`src/rtl/key10_debounce.sv`:
```
// key10_debounce: synchronizes and debounces a 10-key one-hot keypad.
// A single key must be seen stable for DEBOUNCE_CYCLES samples after its first
// synchronized sample before it is accepted. Release is debounced the same way.
// Multi-key vectors are never accepted; o_multi flags them.
module key10_debounce #(
  parameter int unsigned DEBOUNCE_CYCLES = 20
) (
  input  logic       i_clk,
  input  logic       i_rst,
  input  logic [9:0] i_key,
  output logic [9:0] o_data,
  output logic       o_valid,
  output logic       o_multi
);

  localparam logic [15:0] CntMax = 16'(DEBOUNCE_CYCLES - 1);

  typedef enum logic [1:0] {StIdle, StConfirm, StHold, StRelease} state_e;

  state_e      r_state, w_state_nxt;
  logic [9:0]  r_key_m, r_key_s;
  logic [9:0]  r_cand, w_cand_nxt;
  logic [15:0] r_cnt, w_cnt_nxt;
  logic [9:0]  r_data, w_data_nxt;
  logic        r_valid, w_valid_nxt;
  logic        r_multi;

  logic        w_nonzero;
  logic        w_onehot;
  logic        w_multi;

  assign w_nonzero = (r_key_s != 10'd0);
  assign w_onehot  = w_nonzero && ((r_key_s & (r_key_s - 10'd1)) == 10'd0);
  assign w_multi   = w_nonzero && !w_onehot;

  // Two-flop synchronizer for the asynchronous key levels.
  always_ff @(posedge i_clk) begin
    if (i_rst) begin
      r_key_m <= 10'd0;
      r_key_s <= 10'd0;
    end else begin
      r_key_m <= i_key;
      r_key_s <= r_key_m;
    end
  end

  // Next-state and registered-output decisions, all based on r_key_s.
  always_comb begin
    w_state_nxt = r_state;
    w_cand_nxt  = r_cand;
    w_cnt_nxt   = r_cnt;
    w_data_nxt  = r_data;
    w_valid_nxt = 1'b0;
    unique case (r_state)
      StIdle: begin
        if (w_onehot) begin
          w_cand_nxt  = r_key_s;
          w_cnt_nxt   = 16'd0;
          w_state_nxt = StConfirm;
        end
      end
      StConfirm: begin
        if (r_key_s == r_cand) begin
          if (r_cnt == CntMax) begin
            w_data_nxt  = r_cand;
            w_valid_nxt = 1'b1;
            w_state_nxt = StHold;
          end else begin
            w_cnt_nxt = r_cnt + 16'd1;
          end
        end else begin
          w_cnt_nxt   = 16'd0;
          w_state_nxt = StIdle;
        end
      end
      StHold: begin
        // Any nonzero pattern, including extra keys, keeps the accepted key.
        if (!w_nonzero) begin
          w_cnt_nxt   = 16'd0;
          w_state_nxt = StRelease;
        end
      end
      StRelease: begin
        if (w_nonzero) begin
          w_cnt_nxt   = 16'd0;
          w_state_nxt = StHold;
        end else if (r_cnt == CntMax) begin
          w_data_nxt  = 10'd0;
          w_cnt_nxt   = 16'd0;
          w_state_nxt = StIdle;
        end else begin
          w_cnt_nxt = r_cnt + 16'd1;
        end
      end
      default: begin
        w_state_nxt = StIdle;
      end
    endcase
  end

  // State, candidate, counter and output registers; reset wins in every state.
  always_ff @(posedge i_clk) begin
    if (i_rst) begin
      r_state <= StIdle;
      r_cand  <= 10'd0;
      r_cnt   <= 16'd0;
      r_data  <= 10'd0;
      r_valid <= 1'b0;
      r_multi <= 1'b0;
    end else begin
      r_state <= w_state_nxt;
      r_cand  <= w_cand_nxt;
      r_cnt   <= w_cnt_nxt;
      r_data  <= w_data_nxt;
      r_valid <= w_valid_nxt;
      r_multi <= w_multi;
    end
  end

  assign o_data  = r_data;
  assign o_valid = r_valid;
  assign o_multi = r_multi;

endmodule

```
`config.mk`:
```
export PLATFORM = ihp-sg13g2
export DESIGN_NAME = key10_debounce
export DESIGN_NICKNAME = d
export VERILOG_FILES = /design/src/rtl/key10_debounce.sv
export SDC_FILE = /design/constraint.sdc
export NUM_CORES = 1
export LEC_CHECK = 0
export BUFFER_PORTS_ARGS = -buffer_cell sg13g2_buf_4
export CORE_ASPECT_RATIO = 1.75
export CORE_MARGIN = 20
export CORE_UTILIZATION = 25
export CTS_CLUSTER_DIAMETER = 120
export DETAILED_ROUTE_END_ITERATION = 7
export HOLD_SLACK_MARGIN = 0.06
export SLEW_MARGIN = 20
export SYNTH_ARGS = -nofsm -noshare
export SYNTH_HDL_FRONTEND = slang
export SYNTH_SLANG_ARGS = --single-unit
export TNS_END_PERCENT = 30
```
`constraint.sdc`:
```
create_clock -name i_clk -period 3.8 [get_ports i_clk]
set_input_delay 0.38 -clock i_clk [delete_from_list [all_inputs] [get_ports i_clk]]
set_output_delay 0.38 -clock i_clk [all_outputs]
set_load 0.02 [all_outputs]
```
==> results of run 1 <==
-- layer usage --
metal | vias up | GRT usage | wire length, µm
Metal2 | 1034 | 0.118 | 5900
Metal5 | - | 0 | 0
Metal1 | 1269 | - | -
Metal4 | 0 | 0 | 507
Metal3 | 88 | 0.0466 | 3020
-- worst max-delay path: cells and delay by family, from the launching register on --
kind	cells	cell delay, ns
flip-flops	1	0.24
XOR/XNOR	1	0.13
AO/OA/AOI/OAI	2	0.26
buffers and inverters	2	0.35
AND/OR/NAND/NOR	3	0.79
-- state kept, by name (all words and copies together) (netlist names) --
| name | count |
|---|---|
| o_valid | 1 |
| r_key_m | 10 |
| r_cnt | 16 |
| r_state | 2 |
| r_cand | 10 |
| o_data | 10 |
| o_multi | 1 |
| r_key_s | 10 |
-- final cells by class --
type | instances | area, µm² | share of cell area
Inverter | 10 | 54.4 | 0.00791
Clock inverter | 4 | 21.8 | 0.00316
Clock buffer | 17 | 749 | 0.109
Multi-Input combinational cell | 216 | 2240 | 0.325
Sequential cell | 60 | 2940 | 0.427
Timing Repair Buffer | 38 | 443 | 0.0643
Tie cell | 60 | 435 | 0.0633
-- path summary, 6_finish.rpt --
path,end,cells past startpoint,startpoint,slack [ns]
min reg2reg,r_key_s[7]$_SDFF_PP0_,1,r_key_m[7]$_SDFF_PP0_,0.26
max,o_data[1]$_SDFFE_PP0P_,8,r_key_s[4]$_SDFF_PP0_,1.91
min,r_key_s[3]$_SDFF_PP0_,2,i_rst,0.24
max reg2reg,o_data[1]$_SDFFE_PP0P_,8,r_key_s[4]$_SDFF_PP0_,1.91
-- kinds of logic (layout without fill, tap and decap cells) --
kind of cell,count (synthesis),count (layout),synth area share
flip-flops,60,60,0.543
AND/OR/NAND/NOR,134,134,0.243
AO/OA/AOI/OAI,62,62,0.110
buffers and inverters,25,69,0.0422
other,1,60,0.00134
XOR/XNOR,10,10,0.0268
multiplexers,10,10,0.0335
-- synthesized netlist by cell type (all sizes together) --
| cell type | instances | area share |
|---|---|---|
| or4 | 4 | 0.011 |
| and2 | 11 | 0.018 |
| dfrbpq | 60 | 0.54 |
| nand4 | 10 | 0.020 |
| a21oi | 32 | 0.055 |
| nor2 | 12 | 0.016 |
| nand3 | 18 | 0.030 |
| buf | 15 | 0.032 |
| a22oi | 3 | 0.0060 |
| nor2b | 21 | 0.035 |
| nor3 | 10 | 0.021 |
| o21ai | 23 | 0.039 |
| inv | 10 | 0.010 |
| and3 | 1 | 0.0023 |
| mux2 | 10 | 0.034 |
| tiehi | 1 | 0.0013 |
| nand2 | 9 | 0.012 |
| nand2b | 13 | 0.022 |
| xor2 | 10 | 0.027 |
| nand3b | 2 | 0.0047 |
| a221oi | 4 | 0.011 |
| or3 | 16 | 0.038 |
| or2 | 2 | 0.0034 |
| nor4 | 5 | 0.010 |
-- where the power goes --
group	internal, mW	switching, mW	total (mW)
clock	0.631	0.231	0.863
combinational	0.0446	0.0588	0.103
sequential	0.876	0.0111	0.887
total	1.55	0.301	1.85
-- metrics by stage --
step	utilization	std cells	setup slack, ns	power, mW	cell area, µm²
after floorplan	-	361	2.51	0.983	5840
after global placement	0.292	384	2.00	0.993	6110
after detailed placement	0.292	384	1.93	0.996	6110
after CTS	0.328	405	1.91	1.87	6880
after global routing	0.328	405	1.69	1.91	6880
final	0.328	405	1.91	1.85	6880
==> summary.txt, run 1 <==
Critical path
  – Crit-path slowest cell: nand4_1
  – Crit path cell chain: xor2_1 -> nor4_1 -> nand4_1 -> a21oi_2 -> buf_1 -> buf_1 -> nand2b_1 -> a21oi_1
  – CP Max Fanout: 8
  – Critical path class: register to register
  – Crit path top cell by count: buf_1
  – CP arrival: 2.06 ns
  – Critical path startpoint category: register
  – Max stage delay on crit path: 0.42 ns
  – Worst Setup End Kind: register
  – Critical path required time: 3.97 ns

Global route
  – GRT overflow: 0
  – First-pass GRT wire length: 15.0 mm
  – Largest net degree at the start of global routing: 17
  – Initial antenna violation count: 0
  – GRT Overall Usage: 0.0388
  – Number of global-route vias before repair: roughly 2.3k

Clocking
  – H-tree Lvls: 4
  – Clk slew on worst S/H paths: 0.03 ns
  – CTS Hold Buffers Added: 0
  – Post-CTS Repair Setup Buffers: 0
  – CTS Root Cell: buf_8
  – CTS tree: built
  – Clock Latency Late Sink: a little under 0.3 ns
  – CTS Buf Count: 17
  – Post-cts resize count: 0
  – Longest Clk Path Bufs: 2
  – Clk sinks: 60

Timing
  – Final hold vios: 0
  – Max-fanout violation count: 1
  – Min Hold Slack: about 0.24 ns
  – # setup viols final: 0
  – Setup TNS: 0 ns
  – Clock Skews: 0.00483 ns
  – Final min period: 1.89 ns
  – RSZ-0062 raised after global routing: false
  – Fin crit share: 0.498
  – Slew @ Worst Pin: 0.400 ns
  – Max-slew headroom: 0.841
  – F_max: ~0.53 GHz
  – Slew Viols, Final: 0

Power and ir drop
  – P_leak: 918 nW
  – Max IR drop VDD: approximately 2.8 mV
  – Cell Pwr Density: 269 nW/µm²

Placed design
  – Post-DP HPWL: 7.32 mm
  – PortBufs: 23
  – GP Congestion: 0.498

Route
  – Antenna viol nets, final: 0
  – Via count: ~2.4k
  – DRC: 0
  – Post-Route WL: 9.43 mm
  – Avg WL per Cell: 23.3 µm
  – Post-DR vias/cell: 5.90
  – Initial DRC count: 113
  – 1st-pass router iterations: 4

Floorplan
  – Die area: between 30000 and 40000 µm²
  – Cell Rows: 50
  – Initial Utilization: 0.258
  – Core area: around 21000 µm²
  – Die Y: 235 µm
  – Io pins: 24
  – Die X: 151 µm
  – Tapcell count: 0

Status
  – Failing checks: max-fanout violations
  – Status: complete, but fails checks

Yosys
  – Cells after synthesis: approximately 300
  – Mapped Avg Cell Area: 17.9 µm²
  – Post-Syn Area: 5410 µm²
  – Synth cell types: 29
  – Ys Warns: 1
  – Sequential element share of the synthesized area: 0.543
  – Synth Register Bits: 60

Job
  – Max_cap viols: 0

Layout
  – Antenna cells: 0
  – Area growth syn-to-layout: 27.1%
  – Commonest non-fill, non-tap cells in the layout: dfrbpq_1, tiehi, a21oi_1
  – Fill count: 1363
  – Share of layout cells above drive strength 1: 0.109
  – Nets@finish: 415

Hold path
  – Hold Path Class: input port to register
Power figures use the tool's default switching activity.
==> run 2: changes to the inputs <==
ABC_AREA = 1   (was not set)
clock period = 1.6 ns   (was 3.8 ns; I/O delays follow)
==> run 2 against run 1 <==
The run still ends with max-fanout violations unresolved; clock power rose by 140%; cell area rose by 9.0%; worst hold slack improved by 0.017 ns; wire length rose by 5.8%; die area rose by 1.4%; register-to-register slack got worse by 1.8 ns; global-route usage rose by 0.068 points; final cell count rose by 23%; critical path type unchanged; critical endpoint is now r_cnt[4]$_SDFFE_PP0P_; largest power group unchanged; highest routed layer unchanged.
==> summary.txt, run 2 <==
Timing
  – Max-fanout violation count: 1 (unchanged)
  – Min Hold Slack: 0.257 ns (+0.0173 ns)
  – # setup viols final: 0 (unchanged)
  – Slew Viols, Final: 0 (unchanged)
  – Final hold vios: 0 (unchanged)
  – Slew @ Worst Pin: 0.206 ns (-0.193 ns)
  – Clock Skews: 0.0124 ns (+0.00760 ns)
  – Final min period: 1.50 ns (-0.389 ns)
  – Max-slew headroom: 0.918 (+0.0771)
  – RSZ-0062 raised after global routing: true
  – Fin crit share: 0.940 (+0.442)
  – F_max: 0.665 GHz (+26%)
  – Setup TNS: 0 ns (unchanged)

Layout
  – Commonest non-fill, non-tap cells in the layout: tiehi, nand2_1, dfrbpq_1
  – Max reg flops: 16 (unchanged)
  – Share of layout cells above drive strength 1: 0.151 (+0.0423)
  – Fin cells: 497 (+23%)
  – Fin area: 7500 µm² (+9.0%)
  – Top reg by flops: r_cnt
  – Nets@finish: 507 (+22%)
  – Antenna cells: 0 (unchanged)
  – Commonest non-fill, non-tap cell in the layout: tiehi
  – Area growth syn-to-layout: 36.1%
  – Fill count: 1401 (+2.8%)

Critical path
  – Critical path startpoint category: register
  – Critical path required time: 1.77 ns (-2.20 ns)
  – Crit path cell chain: inv_1 -> nand4_1 -> nor2_2 -> nand3_1 -> nor2_2 -> buf_1 -> a21oi_1 -> nand2_2 -> nand2_2 -> buf_1 -> nor2b_1 -> nor3_2
  – Crit-path slowest cell: dfrbpq_1
  – Critical path class: register to register
  – CP arrival: 1.67 ns (-0.39 ns)
  – Max stage delay on crit path: 0.18 ns (-0.24 ns)
  – Worst Setup End Kind: register
  – CP Max Fanout: 8 (unchanged)

Global route
  – GRT Overall Usage: 0.0395 (+0.000680)
  – Largest net degree at the start of global routing: 17 (unchanged)
  – Initial antenna violation count: 0 (unchanged)
  – GRT overflow: 0 (unchanged)
  – First-pass GRT wire length: 15.5 mm (+3.2%)
  – Number of global-route vias before repair: 2470 (+6.2%)

Power and ir drop
  – Cell Pwr Density: 660 nW/µm² (+150%)
  – Total power: 4.95 mW (+170%)
  – Max IR drop VDD: 8.46 mV (+200%)
  – P_leak: 922 nW (+0.38%)

Floorplan
  – Die area: 36000 µm² (+1.4%)
  – Tapcell count: 0 (unchanged)
  – Cell Rows: 51 (+2.0%)
  – Io pins: 24 (unchanged)
  – Die X: 152 µm (+0.66%)
  – Core area: 21600 µm² (+2.9%)
  – Die Y: 236 µm (+0.75%)
  – Initial Utilization: 0.256 (-0.00270)

Yosys
  – Post-synth top area cell: dfrbpq_1
  – Synth top cells by count: nand2_1, dfrbpq_1, a21oi_1
  – Sequential element share of the synthesized area: 0.533 (-0.00966)
  – Post-Syn Area: 5510 µm² (+1.8%)
  – Synth cell types: 26 (-10%)
  – Ys Warns: 1 (unchanged)
  – Synth Register Bits: 60 (unchanged)
  – Cells after synthesis: 356 (+18%)
  – Area share of the largest cell type after synthesis: 0.533 (-0.00966)
  – Mapped Avg Cell Area: 15.5 µm² (-14%)
  – Synth Flop Type: dfrbpq_1
  – Top cells by area, synth: dfrbpq_1, nand2_1, a21oi_1
  – Count leader, synth: nand2_1

Placed design
  – Post-DP HPWL: 7.69 mm (+5.0%)
  – GP Congestion: 0.507 (+1.7%)
  – PortBufs: 23 (unchanged)
  – Placed insts: 449 (+17%)
  – Area after DPL: 6350 µm² (+3.9%)

Status
  – Failing checks: max-fanout violations
  – Status: complete, but fails checks

Clocking
  – Clk sinks: 60 (unchanged)
  – CTS Root Cell: buf_8
  – Clock Latency Late Sink: 0.30 ns (about the same)
  – Longest Clk Path Bufs: 2 (unchanged)
  – H-tree Lvls: 4 (unchanged)
  – CTS Buf Count: 17 (unchanged)
  – Clk slew on worst S/H paths: 0.03 ns (about the same)
  – CTS tree: built

Route
  – Initial DRC count: 159 (+41%)
  – Post-DR vias/cell: 5.40 (-8.5%)
  – Antenna viol nets, final: 0 (unchanged)
  – Via count: 2686 (+12%)
  – 1st-pass router iterations: 4 (unchanged)
  – Avg WL per Cell: 20.1 µm (-14%)
  – Post-Route WL: 9.98 mm (+5.8%)
  – DRC: 0 (unchanged)

Hold path
  – Hold Path Class: register to register

Job
  – Max_cap viols: 0 (unchanged)
-- run 2: critical path: cells and delay by family, from the launching register on --
family	cells	cell delay (ns)
flops	1	0.18
simple gates	8	0.85
buf+inv	3	0.27
compound gates	1	0.07
-- run 2: power breakdown --
| group | switching, mW | internal [mW] |
|---|---|---|
| sequential | 0.0908 | 2.21 |
| combinational | 0.343 | 0.273 |
| clock | 0.540 | 1.50 |
| total | 0.975 | 3.98 |
-- run 2: kinds of logic (layout without fill, tap and decap cells) --
group | count (synthesis) | in the layout | share of synthesized area
DFF | 60 | 60 | 0.533
buffers and inverters | 47 | 129 | 0.0550
and+or+nand+nor | 180 | 180 | 0.280
other | 1 | 60 | 0.00132
AOI/OAI and AO/OA | 50 | 50 | 0.0826
xor gates and xnor gates | 18 | 18 | 0.0474
-- run 2: timing repair --
action	in CTS	in global routing
resized for setup	0	20
setup endpoints to repair	0	38
hold buffers	11	0
setup buffers	0	16
endpoints found under the hold margin	12	0
-- run 2: per-layer routing --
layer | up-vias | share of wire | GRT usage | wire, µm
Metal1 | 1430 | - | - | -
Metal2 | 1158 | 0.59 | 0.116 | 5900
Metal3 | 98 | 0.35 | 0.0495 | 3460
Metal4 | 0 | 0.061 | 0.00156 | 612
Metal5 | - | 0 | 0 | 0
-- run 2: final timing paths --
| kind | slack [ns] | end | startpoint | depth (start not counted) |
|---|---|---|---|---|
| max | 0.1 | r_cnt[4]$_SDFFE_PP0P_ | r_key_s[2]$_SDFF_PP0_ | 12 |
| min | 0.26 | r_key_s[1]$_SDFF_PP0_ | r_key_m[1]$_SDFF_PP0_ | 1 |
| max reg2reg | 0.1 | r_cnt[4]$_SDFFE_PP0P_ | r_key_s[2]$_SDFF_PP0_ | 12 |
| min reg2reg | 0.26 | r_key_s[1]$_SDFF_PP0_ | r_key_m[1]$_SDFF_PP0_ | 1 |
-- run 2: cell type report --
type | count | area (µm²) | share of cell area
clock buffers | 17 | 749 | 0.0999
clock inverters | 4 | 21.8 | 0.00290
inverters | 34 | 187 | 0.0249
multi-input cells | 248 | 2320 | 0.309
flip-flops and latches | 60 | 2940 | 0.392
tie cells | 60 | 435 | 0.0580
repair buffers | 74 | 847 | 0.113
-- run 2: stage by stage --
stage	util	worst slack [ns]
finish	0.348	0.0957
global route	0.348	-0.0547
CTS	0.339	0.0559
detailed placement	0.295	0.0741
global placement	0.295	0.105
floorplan	-	0.290
==> run 3: changes to the inputs <==
RECOVER_POWER = 100   (was not set)
clock period = 1.66 ns   (was 1.6 ns; I/O delays follow)
==> run 3 against run 2 <==
Via count decreased by 3.8%; sequential share of layout area increased by 1.1 points; register-to-register slack got worse by 0.04 ns; the flow still finishes with violations (max-fanout violations); utilization decreased by 0.88 points.
==> summary.txt, run 3 (synthesis gave the netlist of run 2 again) <==
Status
  – Status: complete, but fails checks
  – Failing checks: max-fanout violations

Power and ir drop
  – Cell Pwr Density: 648 nW/µm² (-1.8%)
  – Max IR drop VDD: 7.08 mV (-16%)
  – P_leak: 928 nW (+0.68%)

Layout
  – Commonest non-fill, non-tap cells in the layout: nand2_1, tiehi, dfrbpq_1
  – Area growth syn-to-layout: 32.7%
  – Top reg by flops: r_cnt
  – Commonest non-fill, non-tap cell in the layout: nand2_1
  – Fin area: 7320 µm² (-2.5%)
  – Fill count: 1413 (+0.86%)
  – Share of layout cells above drive strength 1: 0.106 (-0.0448)
  – Max reg flops: 16 (unchanged)
  – Antenna cells: 0 (unchanged)
  – Nets@finish: 500 (-1.4%)

Floorplan
  – Die Y: 236 µm (unchanged)
  – Tapcell count: 0 (unchanged)
  – Die X: 152 µm (unchanged)
  – Core area: 21600 µm² (unchanged)
  – Io pins: 24 (unchanged)
  – Cell Rows: 51 (unchanged)
  – Die area: 36000 µm² (unchanged)
  – Initial Utilization: 0.256 (unchanged)

Placed design
  – Area after DPL: 6330 µm² (-0.40%)
  – GP Congestion: 0.503 (-0.69%)
  – PortBufs: 23 (unchanged)
  – Post-DP HPWL: 7.32 mm (-4.8%)

Clocking
  – CTS Root Cell: buf_8
  – Clk sinks: 60 (unchanged)
  – CTS Buf Count: 17 (unchanged)
  – H-tree Lvls: 4 (unchanged)
  – Clk slew on worst S/H paths: 0.03 ns (about the same)
  – Longest Clk Path Bufs: 2 (unchanged)
  – CTS tree: built
  – Clock Latency Late Sink: 0.29 ns (about the same)

Route
  – Metal2 WL: 5.49 mm (-6.9%)
  – DRC: 0 (unchanged)
  – 1st-pass router iterations: 4 (unchanged)
  – Avg WL per Cell: 19.1 µm (-4.8%)
  – Initial DRC count: 131 (-18%)
  – Metal4 Wirelength: 409 µm (-33%)
  – Via count: 2584 (-3.8%)
  – Antenna viol nets, final: 0 (unchanged)
  – Post-DR vias/cell: 5.27 (-2.4%)
  – Metal3 WL: 3.43 mm (-0.90%)
  – Post-Route WL: 9.37 mm (-6.1%)

Timing
  – F_max: 0.623 GHz (-6.2%)
  – Fin crit share: 0.966 (+0.0261)
  – Slew @ Worst Pin: 0.239 ns (+0.0331 ns)
  – Clock Skews: 0.00687 ns (-0.00556 ns)
  – Final min period: 1.60 ns (+0.0997 ns)
  – RSZ-0062 raised after global routing: true
  – Min Hold Slack: 0.134 ns (-0.122 ns)
  – Setup TNS: 0 ns (unchanged)
  – # setup viols final: 0 (unchanged)
  – Max-fanout violation count: 1 (unchanged)
  – Max-slew headroom: 0.905 (-0.0132)
  – Final hold vios: 0 (unchanged)
  – Slew Viols, Final: 0 (unchanged)

Global route
  – Largest net degree at the start of global routing: 17 (unchanged)
  – Initial antenna violation count: 0 (unchanged)
  – First-pass GRT wire length: 14.9 mm (-3.9%)
  – GRT Overall Usage: 0.0375 (-0.00195)
  – GRT overflow: 0 (unchanged)
  – Number of global-route vias before repair: 2459 (-0.45%)

Critical path
  – CP arrival: 1.76 ns (+0.09 ns)
  – Max stage delay on crit path: 0.20 ns (+0.02 ns)
  – Crit-path slowest cell: dfrbpq_1
  – Critical path startpoint category: register
  – Critical path required time: 1.82 ns (+0.05 ns)
  – Crit path top cell by count: nor2_2
  – Worst Setup End Kind: register
  – Register-to-Register Setup Slack: 0.06 ns (-0.04 ns)
  – Critical path class: register to register
  – CP Max Fanout: 8 (unchanged)
  – Crit path cell chain: inv_1 -> nand4_1 -> nor2_2 -> nand3_1 -> buf_1 -> nand2_1 -> nor2b_2 -> nand2_2 -> nor2_2 -> buf_8 -> o21ai_1 -> a21oi_1

Hold path
  – Hold Path Class: input port to register

Job
  – Max_cap viols: 0 (unchanged)
## run 3: changes by cell type in the layout (fill, tap and decap cells not counted), moves of 2 or more
cell / before / now
buf_1: 32 / 39
a21oi_2: 4 / 0
buf_4: 23 / 10
nand2_1: 58 / 63
nand2_2: 11 / 6
buf_2: 6 / 4
dfrbpq_1: 58 / 56
dfrbpq_2: 2 / 4
a21oi_1: 32 / 36
## run 3: critical path, delay by kind of cell, from the launching register on
| kind | cells | cell delay [ns] |
|---|---|---|
| simple gates | 7 | 0.82 |
| flops | 1 | 0.20 |
| compound gates | 2 | 0.14 |
| buf+inv | 3 | 0.32 |
## run 3: stage by stage
step / cells / setup WS [ns] / util / power, mW
2_1_floorplan: 415 / 0.350 / - / 2.59
3_3_place_gp: 445 / 0.117 / 0.293 / 2.70
3_5_place_dp: 445 / 0.0696 / 0.293 / 2.71
4_1_cts: 476 / 0.0533 / 0.337 / 4.73
5_1_grt: 490 / -0.0542 / 0.339 / 4.92
6_report: 490 / 0.0559 / 0.339 / 4.74
## run 3: worst paths after layout
check,start,endpoint,depth (start not counted)
setup reg to reg,r_key_s[4]$_SDFF_PP0_,r_cand[2]$_SDFFE_PP0P_,12
hold / removal,i_rst,r_cand[8]$_SDFFE_PP0P_,4
hold reg to reg,r_key_m[7]$_SDFF_PP0_,r_key_s[7]$_SDFF_PP0_,1
setup / recovery,r_key_s[4]$_SDFF_PP0_,r_cand[2]$_SDFFE_PP0P_,12
## run 3: where the power goes
| group | internal [mW] | switching (mW) | total, mW |
|---|---|---|---|
| logic | 0.254 | 0.306 | 0.559 |
| registers | 2.13 | 0.0857 | 2.21 |
| clock network | 1.45 | 0.524 | 1.97 |
## run 3: final cells by class
cell class | count | area [µm²] | area share
sequential | 60 | 2950 | 0.403
multi-input combinational | 248 | 2260 | 0.309
clock buffer | 17 | 749 | 0.102
timing repair buffer | 67 | 713 | 0.0975
tie | 60 | 435 | 0.0595
inverter | 34 | 187 | 0.0255
clock inverter | 4 | 21.8 | 0.00298
## run 3: layer usage
layer   track usage  share of wire  vias to the layer above
Metal5            0         0.0033                        -
Metal4     0.000910          0.044                        2
Metal3       0.0521           0.37                       79
Metal2        0.104           0.59                     1087
Metal1            -              -                     1416
## run 3: repair_timing
action                                  in CTS  in global routing
resized for setup                            0                 10
endpoints found under the setup margin       0                 26
setup buffers                                0                 14
hold endpoints to repair                    10                  0
hold buffers                                10                  0
